## config.mk

```make
export PLATFORM = asap7
export DESIGN_NAME = mem_burst_ctrl
export DESIGN_NICKNAME = d
export VERILOG_FILES = /design/src/rtl/mem_pkg.sv /design/src/rtl/mem_addr_gen.sv /design/src/rtl/mem_burst_ctrl.sv
export SDC_FILE = /design/constraint.sdc
export NUM_CORES = 1
export LEC_CHECK = 0
export BUFFER_PORTS_ARGS = -buffer_cell BUFx2_ASAP7_75t_R
export CAP_MARGIN = 15
export CORE_MARGIN = 1.5
export CORE_UTILIZATION = 35
export CORNER = BC
export CTS_BUF_LIST = BUFx8_ASAP7_75t_R
export CTS_CLUSTER_DIAMETER = 8
export DETAILED_ROUTE_END_ITERATION = 10
export PLACE_DENSITY = 0.66
export SETUP_SLACK_MARGIN = 50.0
export SYNTH_ARGS = -nofsm -noshare
export SYNTH_HDL_FRONTEND = slang
export SYNTH_SLANG_ARGS = --single-unit
```

## constraint.sdc

```tcl
# times in ps, capacitances in fF
create_clock -name clk -period 170 [get_ports clk]
set_clock_uncertainty 15 [all_clocks]
set_input_delay 25.5 -clock clk [delete_from_list [all_inputs] [get_ports clk]]
set_output_delay 25.5 -clock clk [all_outputs]
set_load 2 [all_outputs]
```

## src/rtl/mem_pkg.sv

```systemverilog
// Shared definitions for the processor-side memory burst controller:
// bus widths, FSM state encoding, request record and the range helper.
package mem_pkg;

    localparam int AW        = 5;
    localparam int DW        = 16;
    localparam int MAX_BURST = 4;
    localparam int CW        = $clog2(MAX_BURST);

    typedef enum logic [1:0] {
        IDLE  = 2'd0,
        STORE = 2'd1,
        LOAD  = 2'd2,
        DRAIN = 2'd3
    } state_t;

    typedef struct packed {
        logic          write;
        logic [AW-1:0] base;
        logic [CW-1:0] len;
    } mem_req_t;

    // High when the last word of a burst would fall past the top word address.
    function automatic logic range_ovf(input logic [AW-1:0] base, input logic [CW-1:0] len);
        logic [AW:0] sum;
        sum = {1'b0, base} + (AW+1)'(len);
        return sum[AW];
    endfunction

endpackage

```

## src/rtl/mem_addr_gen.sv

```systemverilog
// Burst address generator: holds the latched base/length and the running
// word index, and presents base+idx (modulo 2^AW) to the Memory port.
// Also flags incoming requests whose burst would run past the top address.
module mem_addr_gen
    import mem_pkg::*;
(
    input  logic          clk,
    input  logic          rst_n,
    input  logic          load,
    input  logic [AW-1:0] req_base,
    input  logic [CW-1:0] req_len,
    input  logic          inc,
    output logic [AW-1:0] adr,
    output logic          last,
    output logic          ovf
);

    logic [AW-1:0] base;
    logic [CW-1:0] len;
    logic [CW-1:0] idx;

    // Latch a new burst on accept, otherwise step the index per word moved.
    always_ff @(posedge clk or negedge rst_n) begin
        if (!rst_n) begin
            base <= '0;
            len  <= '0;
            idx  <= '0;
        end else if (load) begin
            base <= req_base;
            len  <= req_len;
            idx  <= '0;
        end else if (inc) begin
            idx  <= idx + 1'b1;
        end
    end

    assign adr  = base + {{(AW-CW){1'b0}}, idx};
    assign last = (idx == len);
    assign ovf  = range_ovf(req_base, req_len);

endmodule

```

## src/rtl/mem_burst_ctrl.sv

```systemverilog
// Processor-side initiator for the single-port data Memory. Accepts single
// or burst load/store requests, walks consecutive addresses on the Memory
// port and returns load words over a registered valid/ready stream.
// Optional build macro MEM_RANGE_CHK_EN: requests running past the top
// address are accepted but dropped with a one-cycle err pulse; without it
// addresses wrap modulo 2^AW and err stays 0.
module mem_burst_ctrl
    import mem_pkg::*;
(
    input  logic          clk,
    input  logic          rst_n,
    input  logic          req_valid,
    output logic          req_ready,
    input  logic          req_write,
    input  logic [AW-1:0] req_base,
    input  logic [CW-1:0] req_len,
    input  logic          st_valid,
    input  logic [DW-1:0] st_data,
    output logic          st_ready,
    output logic          ld_valid,
    output logic [DW-1:0] ld_data,
    output logic          ld_last,
    input  logic          ld_ready,
    output logic [AW-1:0] mem_adr,
    output logic [DW-1:0] mem_wd,
    output logic          mem_we,
    input  logic [DW-1:0] mem_rd,
    output logic          err
);

    state_t   state;
    mem_req_t req;
    logic     accept;
    logic     start;
    logic     capture;
    logic     inc;
    logic     last;
    logic     ovf;

    assign req       = {req_write, req_base, req_len};
    assign req_ready = (state == IDLE);
    assign accept    = req_valid && req_ready;

`ifdef MEM_RANGE_CHK_EN
    assign start = accept && !ovf;
`else
    logic unused_ovf;
    assign unused_ovf = ovf;
    assign start      = accept;
`endif

    // A load word is taken from Memory whenever the output slot is free or draining.
    assign capture  = (state == LOAD) && (!ld_valid || ld_ready);
    assign inc      = ((state == STORE) && st_valid) || capture;

    // Store data flows straight through; Memory writes on the same rising edge.
    assign st_ready = (state == STORE);
    assign mem_we   = (state == STORE) && st_valid;
    assign mem_wd   = (state == STORE) ? st_data : '0;

    mem_addr_gen u_addr_gen (
        .clk      (clk),
        .rst_n    (rst_n),
        .load     (start),
        .req_base (req.base),
        .req_len  (req.len),
        .inc      (inc),
        .adr      (mem_adr),
        .last     (last),
        .ovf      (ovf)
    );

    // Control FSM plus the registered load-return stage and err pulse.
    always_ff @(posedge clk or negedge rst_n) begin
        if (!rst_n) begin
            state    <= IDLE;
            ld_valid <= 1'b0;
            ld_data  <= '0;
            ld_last  <= 1'b0;
            err      <= 1'b0;
        end else begin
            err <= 1'b0;
            case (state)
                IDLE: begin
                    if (accept) begin
`ifdef MEM_RANGE_CHK_EN
                        if (ovf) begin
                            err <= 1'b1;
                        end else begin
                            state <= req.write ? STORE : LOAD;
                        end
`else
                        state <= req.write ? STORE : LOAD;
`endif
                    end
                end
                STORE: begin
                    if (st_valid && last) begin
                        state <= IDLE;
                    end
                end
                LOAD: begin
                    if (capture) begin
                        ld_data  <= mem_rd;
                        ld_valid <= 1'b1;
                        ld_last  <= last;
                        if (last) begin
                            state <= DRAIN;
                        end
                    end
                end
                DRAIN: begin
                    if (ld_ready) begin
                        ld_valid <= 1'b0;
                        ld_last  <= 1'b0;
                        state    <= IDLE;
                    end
                end
                default: state <= IDLE;
            endcase
        end
    end

endmodule

```

==> results.yml, run 1 <==
clock_network:
  cts_sinks: 29
  root_buffer: "BUFx8"
  cts_tree: "built"
  clkLatencyLatePin_ps: 36
  path_clk_slew_ps: 12
  cts_buffers: 5
  clock_path_buffers: 2
  htree_levels: 2
critical_path:
  crit_chain: "NOR2x2 -> FAx1 -> OR3x1 -> XOR2x2 -> BUFx3"
  crit_path_max_fanout: 2
  cp-end-kind: "primary output"
  crit_slowest_cell: "DFFASRHQNx1"
  rr_worst_depth: 6
  setup.worst_path.class: "reg -> out"
  max_stage_delay_ps: 49
  crit_required_ps: 130
  r2r_end: "u_addr_gen.idx[0]"
  r2r-start: "state[1]"
  rrSetupSlack_ps: -14
  worstPathArrival_ps: 177
  start_kind: "flop"
timing:
  hold_violations: 0
  rsz0062_at_grt: "yes"
  max_freq_mhz: 4600
  slew_headroom: 0.708
  setup_violations: 51
  slew_violations: 0
  timing.final.crit_share: 1.28
  worst_pin_slew_ps: 93.4
  fin_hold_ws_ps: 0.417
  fin_ws_ps: -47.5
  period_minus_slack_ps: 218
run_status:
  violations: "negative setup slack"
  status: "finished, violations left"
die:
  dieArea_sq_um: 124
  initial_utilization: 0.364
  die_y_microns: 11.1
  num_rows: 29
  core_sq_um: 63.4
  die_x_microns: 11.1
  io_pins: 88
pwr:
  power_density_nw_per_um2: 56700
  ir_drop_mv: 12.9
  seqPwrFrac: 0.200
  leakagePower_uw: 0.0295
  combPwrFrac: 0.702
  clockPowerShare: 0.098
  p_sw_uw: 902
  p_sw_frac: 0.340
  p_int_uw: 1750
place:
  place_area_sq_um: 35.7
  gp_congestion: 0.508
  preCtsSetupSlack_ps: -11.5
  hpwl_microns: 450
  placedCellCount: 349
  io_buffer_count: 86
route:
  m4RoutedLength_microns: 61
  antenna_left: 0
  wl_m3_microns: 330
  drc: 0
  wl_microns: 680
  route.detailed.wl_per_inst_microns: 1.56
  vias: 2297
  via_per_inst: 5.28
  drtIter0Drc: 44
  drtPass1Iterations: 2
  wl_m2_microns: 244
yosys:
  synth_area_leaders: "DFFASRHQNx1 48%, NOR2x1 9.9%, AND3x1 7.2%"
  synth-async-reset-ratio: 1.00
  avgSynthCellArea_sq_um: 0.138
  ys_types: 27
  synth-seq-cells: 29
  synth_top_area_cell: "DFFASRHQNx1"
  yosysTopAreaCellShare: 0.476
  synth_cells: 167
  syn_area_sq_um: 23.1
  synth-seq-area-share: 0.476
  yosys_warnings: 1
  synth_flop_cell: "DFFASRHQNx1"
finish:
  final_cells: 435
  fin_area_sq_um: 46.8
  final_common_cell: "BUFx2"
  antennaDiodeCount: 0
  synthToLayoutAreaGrowth_pct: 103
  nets: 422
  drive_above_1_share: 0.671
  mostFrequentLayoutCells: "81 x BUFx2, 72 x BUFx3, 29 x DFFASRHQNx1, 29 x TIEHIx1, 28 x BUFx6f"
flow_run:
  maxCapViolCount: 0
global_route:
  grt_pass1_wl_microns: 1070
  grt_usage: 0.0663
  overflow: 0
  grt_pass1_vias: 2276
  grt_max_degree: 30
min_path:
  holdCritStartpoint: "ld_ready"
  hold_end: "state[1]"
  holdPathStages: 3
  hold_class: "in -> reg"
synthesized netlist by cell type, types with 2 or more instances:
cell type	instances
AO21x2	11
AO21x1	15
NAND2x1	2
AND2x2	3
INVx1	24
OA21x2	2
OAI21x1	4
BUFx6f	3
OA211x2	2
OR3x1	2
AND3x1	19
XOR2x2	3
NOR2x1	26
BUFx2	6
DFFASRHQNx1	29
BUFx3	4
XNOR2x2	2
cell families (layout without fill, tap and decap cells):
kind of cell | Yosys count | in the layout | synth area share
other | 2 | 30 | 0.00379
AO/OA/AOI/OAI | 37 | 37 | 0.161
XOR/XNOR | 5 | 5 | 0.0347
AND/OR/NAND/NOR | 54 | 54 | 0.208
adder cells (fa/ha/maj) | 1 | 1 | 0.00884
flip-flops | 29 | 29 | 0.476
buffers and inverters | 39 | 221 | 0.107
worst max path at each step:
stage                                   from          to  slack [ps]
after floorplan            u_addr_gen.idx[0]  mem_adr[4]         -12
after global placement    u_addr_gen.base[0]  mem_adr[4]         -10
after detailed placement   u_addr_gen.idx[0]  mem_adr[4]         -11
after CTS                  u_addr_gen.idx[0]  mem_adr[4]         -49
after global routing      u_addr_gen.base[0]  mem_adr[4]         -52
final                     u_addr_gen.base[0]  mem_adr[4]         -48
what timing repair did:
| action | CTS | global route |
|---|---|---|
| cloned | 5 | 0 |
| setup endpoints to repair | 71 | 71 |
| gates resized for setup | 96 | 8 |
| pin swaps | 31 | 14 |
| endpoints found under the hold margin | 53 | 0 |
| setup buffers | 24 | 12 |
| hold buffers | 37 | 0 |
registers in the layout, summed over array words and instances, names as in the netlist:
| register | count |
|---|---|
| state | 2 |
| ld_data | 16 |
| u_addr_gen.base | 5 |
| u_addr_gen.len | 2 |
| ld_valid | 1 |
| ld_last | 1 |
| u_addr_gen.idx | 2 |
critical path, delay by kind of cell, from the launching register on:
family	cells	cell delay [ps]
adder cells (fa/ha/maj)	1	17
flip-flops	1	49
XOR/XNOR	1	25
AND/OR/NAND/NOR	2	37
buffers and inverters	1	13
metal layers:
layer,GRT usage,share of wire,vias to the layer above
M1,-,-,913
M2,0.127,0.36,1196
M3,0.138,0.49,145
M4,0.0289,0.090,43
M5,0.0282,0.063,0
M6,0,0,0
M7,0,0,-
final cells by class:
type	instances	area, sq um
tie	30	1.31
tap	58	1.69
sequential	29	11.0
timing repair buffer	188	18.3
clock buffer	6	1.05
fill	289	16.7
inverter	25	1.17
clock inverter	2	0.117
multi-input combinational	97	12.2
stage by stage:
step | total power (uW) | TNS (ps) | util
final | 2650 | -845 | 0.737
after global routing | 2740 | -1034 | 0.737
after CTS | 2530 | -632 | 0.713
after detailed placement | 1830 | -24.3 | 0.562
after global placement | 1820 | -19.3 | 0.562
after floorplan | 1490 | -148 | -
power by group through the flow:
stage | Sequential [uW] | Combinational, uW | Clock, uW
after global placement | 560 | 1260 | 0
final | 530 | 1860 | 261
after global routing | 538 | 1930 | 271
after detailed placement | 564 | 1260 | 0
after CTS | 526 | 1740 | 263
after floorplan | 571 | 917 | 0
No activity file was read; power rests on OpenSTA's default activity.
==> run 2, diff against run 1 <==
Settings changed: PLACE_DENSITY 0.66 to 0.71, SLEW_MARGIN set to 20.
==> run 2 against run 1 <==
The flow finishes with violations (negative hold slack, negative setup slack). Clock-buffer cell count is the same. Setup slack lost 1.8 ps. Sequential share of layout area grew 0.17 points. Non-clock buffer count shrank 4. Critical path depth is the same. Worst hold slack lost 1.1 ps. Register-to-register slack is essentially flat. Flip-flop and latch count is the same. Power shrank 1.5%.
==> results.yml, run 2 (synthesis results as in run 1) <==
critical_path:
  max_stage_delay_ps: 49
  r2r-start: "state[1]"
  crit_chain: "NOR2x2 -> FAx1 -> OR3x1 -> XOR2x2 -> BUFx3"
  start_kind: "flop"
  cp-end-kind: "primary output"
  critPathBufInv: 1
  crit_path_max_fanout: 2
  crit_slowest_cell: "DFFASRHQNx1"
  setup.worst_path.class: "reg -> out"
  rr_worst_depth: 7
  crit_required_ps: 130
  crit_family: "flip-flops"
  rrSetupSlack_ps: -14
  worstPathArrival_ps: 179
  r2r_end: "ld_data[10]"
finish:
  finalCoreUtilization: 0.732
  synthToLayoutAreaGrowth_pct: 101
  largest_reg_flops: 16
  reg.largest.list: "ld_data (16), u_addr_gen.base (5)"
  nets: 418
  mostFrequentLayoutCells: "81 x BUFx2, 62 x BUFx3, 35 x BUFx6f, 29 x DFFASRHQNx1, 29 x TIEHIx1"
  drive_above_1_share: 0.673
  regMostFlops: "ld_data"
  fin_area_sq_um: 46.4
  antennaDiodeCount: 0
  final_common_cell: "BUFx2"
clock_network:
  clock_path_buffers: 2
  cts_sinks: 29
  root_buffer: "BUFx8"
  path_clk_slew_ps: 11
  cts_tree: "built"
  cts_buffers: 5
  clkLatencyLatePin_ps: 35
  htree_levels: 2
route:
  wl_m3_microns: 314
  wl_m2_microns: 219
  drc: 0
  route.detailed.wl_per_inst_microns: 1.54
  m4RoutedLength_microns: 68
  antenna_left: 0
  drtPass1Iterations: 2
  wl_microns: 665
  vias: 2245
  routed.top_layer: "M5"
  via_per_inst: 5.21
  drtIter0Drc: 47
die:
  io_pins: 88
  num_rows: 29
  die_y_microns: 11.1
  dieArea_sq_um: 124
  die_x_microns: 11.1
  initial_utilization: 0.364
  core_sq_um: 63.4
timing:
  max_freq_mhz: 4560
  fin_ws_ps: -49.3
  setup_violations: 51
  slew_violations: 0
  rsz0062_at_grt: "yes"
  hold_violations: 1
  worst_pin_slew_ps: 95.2
  fin_hold_ws_ps: -0.655
  slew_headroom: 0.702
  period_minus_slack_ps: 219
  timing.final.crit_share: 1.29
pwr:
  ir_drop_mv: 10.4
  p_total_uw: 2610
  power_density_nw_per_um2: 56300
  leakagePower_uw: 0.0295
place:
  place_area_sq_um: 35.1
  hpwl_microns: 452
  gp_congestion: 0.498
  preCtsSetupSlack_ps: -12.5
  io_buffer_count: 86
global_route:
  grt_usage: 0.0654
  grt_pass1_wl_microns: 1030
  grt_max_degree: 30
  overflow: 0
  grt_pass1_vias: 2194
run_status:
  status: "finished, violations left"
  violations: "negative hold slack, negative setup slack"
flow_run:
  maxCapViolCount: 0
min_path:
  hold_class: "in -> async"
run 2: changes by cell type in the layout (fill, tap and decap cells not counted), sizes merged:
cell  delta
BUF      -4
run 2: metrics by stage:
step	std cells	TNS (ps)
floorplan	195	-148
global placement	344	-18.6
detailed placement	344	-27.9
CTS	422	-707
global route	431	-915
finish	431	-741
run 2: what timing repair did:
| action | 4_1_cts | 5_1_grt |
|---|---|---|
| resized for setup | 101 | 17 |
| setup buffers | 25 | 9 |
| hold buffers | 37 | 0 |
| cloned | 8 | 0 |
| hold endpoints to repair | 53 | 0 |
| setup endpoints to repair | 71 | 71 |
| pin swaps | 35 | 18 |
run 2: worst max path at each step:
stage | cells after the start | start | to
finish | 5 | u_addr_gen.base[0] | mem_adr[4]
global route | 5 | u_addr_gen.idx[0] | mem_adr[4]
CTS | 5 | u_addr_gen.idx[0] | mem_adr[4]
detailed placement | 5 | u_addr_gen.base[0] | mem_adr[4]
global placement | 5 | u_addr_gen.base[0] | mem_adr[4]
floorplan | 5 | u_addr_gen.idx[0] | mem_adr[4]
run 2: layer usage:
metal / GRT usage / up-vias
M6: 0 / 0
M2: 0.123 / 1150
M3: 0.130 / 140
M1: - / 905
M7: 0 / -
M5: 0.0406 / 0
M4: 0.0282 / 50
run 2: where the power goes:
| part | internal (uW) | total, uW | switching [uW] |
|---|---|---|---|
| Sequential | 442 | 527 | 85.5 |
| Clock | 163 | 257 | 94.0 |
| Combinational | 1110 | 1830 | 715 |
run 2: area by class of cell:
| class | instances | area (sq um) |
|---|---|---|
| timing repair buffer | 184 | 17.8 |
| fill | 285 | 17.0 |
| multi-input combinational | 97 | 12.3 |
| sequential | 29 | 11.0 |
| tap | 58 | 1.69 |
| tie | 30 | 1.31 |
| inverter | 25 | 1.14 |
| clock buffer | 6 | 1.05 |
| clock inverter | 2 | 0.117 |
==> run 3, diff against run 2 <==
Settings changed: CTS_BUF_LIST BUFx8_ASAP7_75t_R to unset.
==> run 3 against run 2 <==
The flow finishes with violations (negative setup slack). Design area increased by 1.8%. Register-to-register slack got worse by 4 ps. Flip-flop and latch count unchanged. Global-route usage increased by 0.44 points. Largest power group unchanged. Clock-buffer cell count increased by 1. Critical path type unchanged. Highest routed layer unchanged.
==> results.yml, run 3 (synthesis results as in run 1) <==
route:
  drtPass1Iterations: 2
  routed.top_layer: "M5"
  via_per_inst: 5.32
  antenna_left: 0
  m4RoutedLength_microns: 75
  vias: 2387
  wl_m2_microns: 239
  wl_m3_microns: 348
  drc: 0
  wl_microns: 728
  drtIter0Drc: 29
  route.detailed.wl_per_inst_microns: 1.62
place:
  gp_congestion: 0.498
  hpwl_microns: 452
  placedCellCount: 344
  io_buffer_count: 86
critical_path:
  crit_path_max_fanout: 2
  start_kind: "flop"
  cp-end-kind: "primary output"
  rrSetupSlack_ps: -17
  setup.worst_path.class: "reg -> out"
  worstPathArrival_ps: 183
  crit_required_ps: 130
global_route:
  grt_max_degree: 20
  grt_pass1_wl_microns: 1110
  grt_usage: 0.0699
  overflow: 0
  grt_pass1_vias: 2375
min_path:
  hold_class: "in -> reg"
pwr:
  power_density_nw_per_um2: 53900
  ir_drop_mv: 10.7
  leakagePower_uw: 0.0298
  p_total_uw: 2550
timing:
  slew_violations: 0
  fin_hold_ws_ps: 3.69
  fin_ws_ps: -53.3
  finalSetupTns_ps: -959
  slew_headroom: 0.804
  hold_violations: 0
  period_minus_slack_ps: 223
  worst_pin_slew_ps: 62.7
  setup_violations: 51
  max_freq_mhz: 4480
  rsz0062_at_grt: "yes"
  timing.final.crit_share: 1.31
clock_network:
  cts_sinks: 29
  clock_path_buffers: 2
  cts_buffers: 5
  htree_levels: 2
  clkLatencyLatePin_ps: 37
  cts_tree: "built"
  root_buffer: "BUFx2"
  path_clk_slew_ps: 21
die:
  die_x_microns: 11.1
  num_rows: 29
  initial_utilization: 0.364
  die_y_microns: 11.1
  core_sq_um: 63.4
  dieArea_sq_um: 124
  io_pins: 88
finish:
  reg.largest.list: "ld_data (16), u_addr_gen.base (5)"
  seq_area_sq_um: 11.0
  antennaDiodeCount: 0
  multi_input_area_sq_um: 12.3
  nets: 436
  mostFrequentLayoutCells: "104 x BUFx2, 63 x BUFx3, 35 x BUFx6f, 29 x DFFASRHQNx1, 29 x TIEHIx1"
  final_common_cell: "BUFx2"
  largest_reg_flops: 16
  fillerInstances: 282
  drive_above_1_share: 0.691
  regMostFlops: "ld_data"
  synthToLayoutAreaGrowth_pct: 105
  final_cells: 449
run_status:
  violations: "negative setup slack"
  status: "finished, violations left"
flow_run:
  maxCapViolCount: 0
-- run 3: cell types whose count changed in the layout (fill, tap and decap cells not counted) --
| cell | delta |
|---|---|
| BUFx2 | +23 |
| BUFx3 | +1 |
| BUFx8 | -5 |
| INVx1 | -1 |
-- run 3: cell type report --
cell class / count / share of cell area
multi-input cells: 97 / 0.260
repair buffers: 202 / 0.406
well taps: 58 / 0.0358
clock buffers: 7 / 0.0130
flip-flops and latches: 29 / 0.233
clock inverters: 1 / 0.00154
inverters: 25 / 0.0241
tie cells: 30 / 0.0278
-- run 3: worst max-delay path, stage by stage (launching register included) --
cell,delay [ps]
DFFASRHQNx1,52
NOR2x2,11
FAx1,17
OR3x1,27
XOR2x2,25
BUFx3,13
-- run 3: repair_timing --
item,in CTS,in global routing
cloned,8,0
setup buffers,26,9
hold buffers,54,0
setup endpoints to repair,71,71
gates resized for setup,104,16
pin swaps,36,16
endpoints found under the hold margin,53,0
-- run 3: stage by stage --
step                setup WS, ps   util  area (sq um)
floorplan                  -12.4      -          27.2
global placement           -10.2  0.553          35.1
detailed placement         -12.5  0.553          35.1
CTS                        -54.1  0.721          45.7
global route               -59.2  0.745          47.3
finish                     -53.3  0.745          47.3
-- run 3: routing by layer --
layer | global-route usage | up-vias
M7 | 0 | -
M3 | 0.144 | 141
M6 | 0 | 0
M1 | - | 941
M4 | 0.0312 | 58
M2 | 0.126 | 1247
M5 | 0.0416 | 0
-- run 3: worst paths after layout --
| kind | startpoint | end | cells past startpoint |
|---|---|---|---|
| min | ld_ready | state[0] | 3 |
| min in group asynchronous | rst_n | ld_data[5] | 4 |
| max | u_addr_gen.base[0] | mem_adr[4] | 5 |
| max reg2reg | state[1] | ld_data[10] | 7 |
| min reg2reg | ld_last | ld_last | 2 |
| max in group asynchronous | rst_n | state[1] | 5 |
-- run 3: where the power goes --
group,internal (uW),switching [uW]
sequential,439,86.7
combinational,1130,725
clock,76.2,90.6
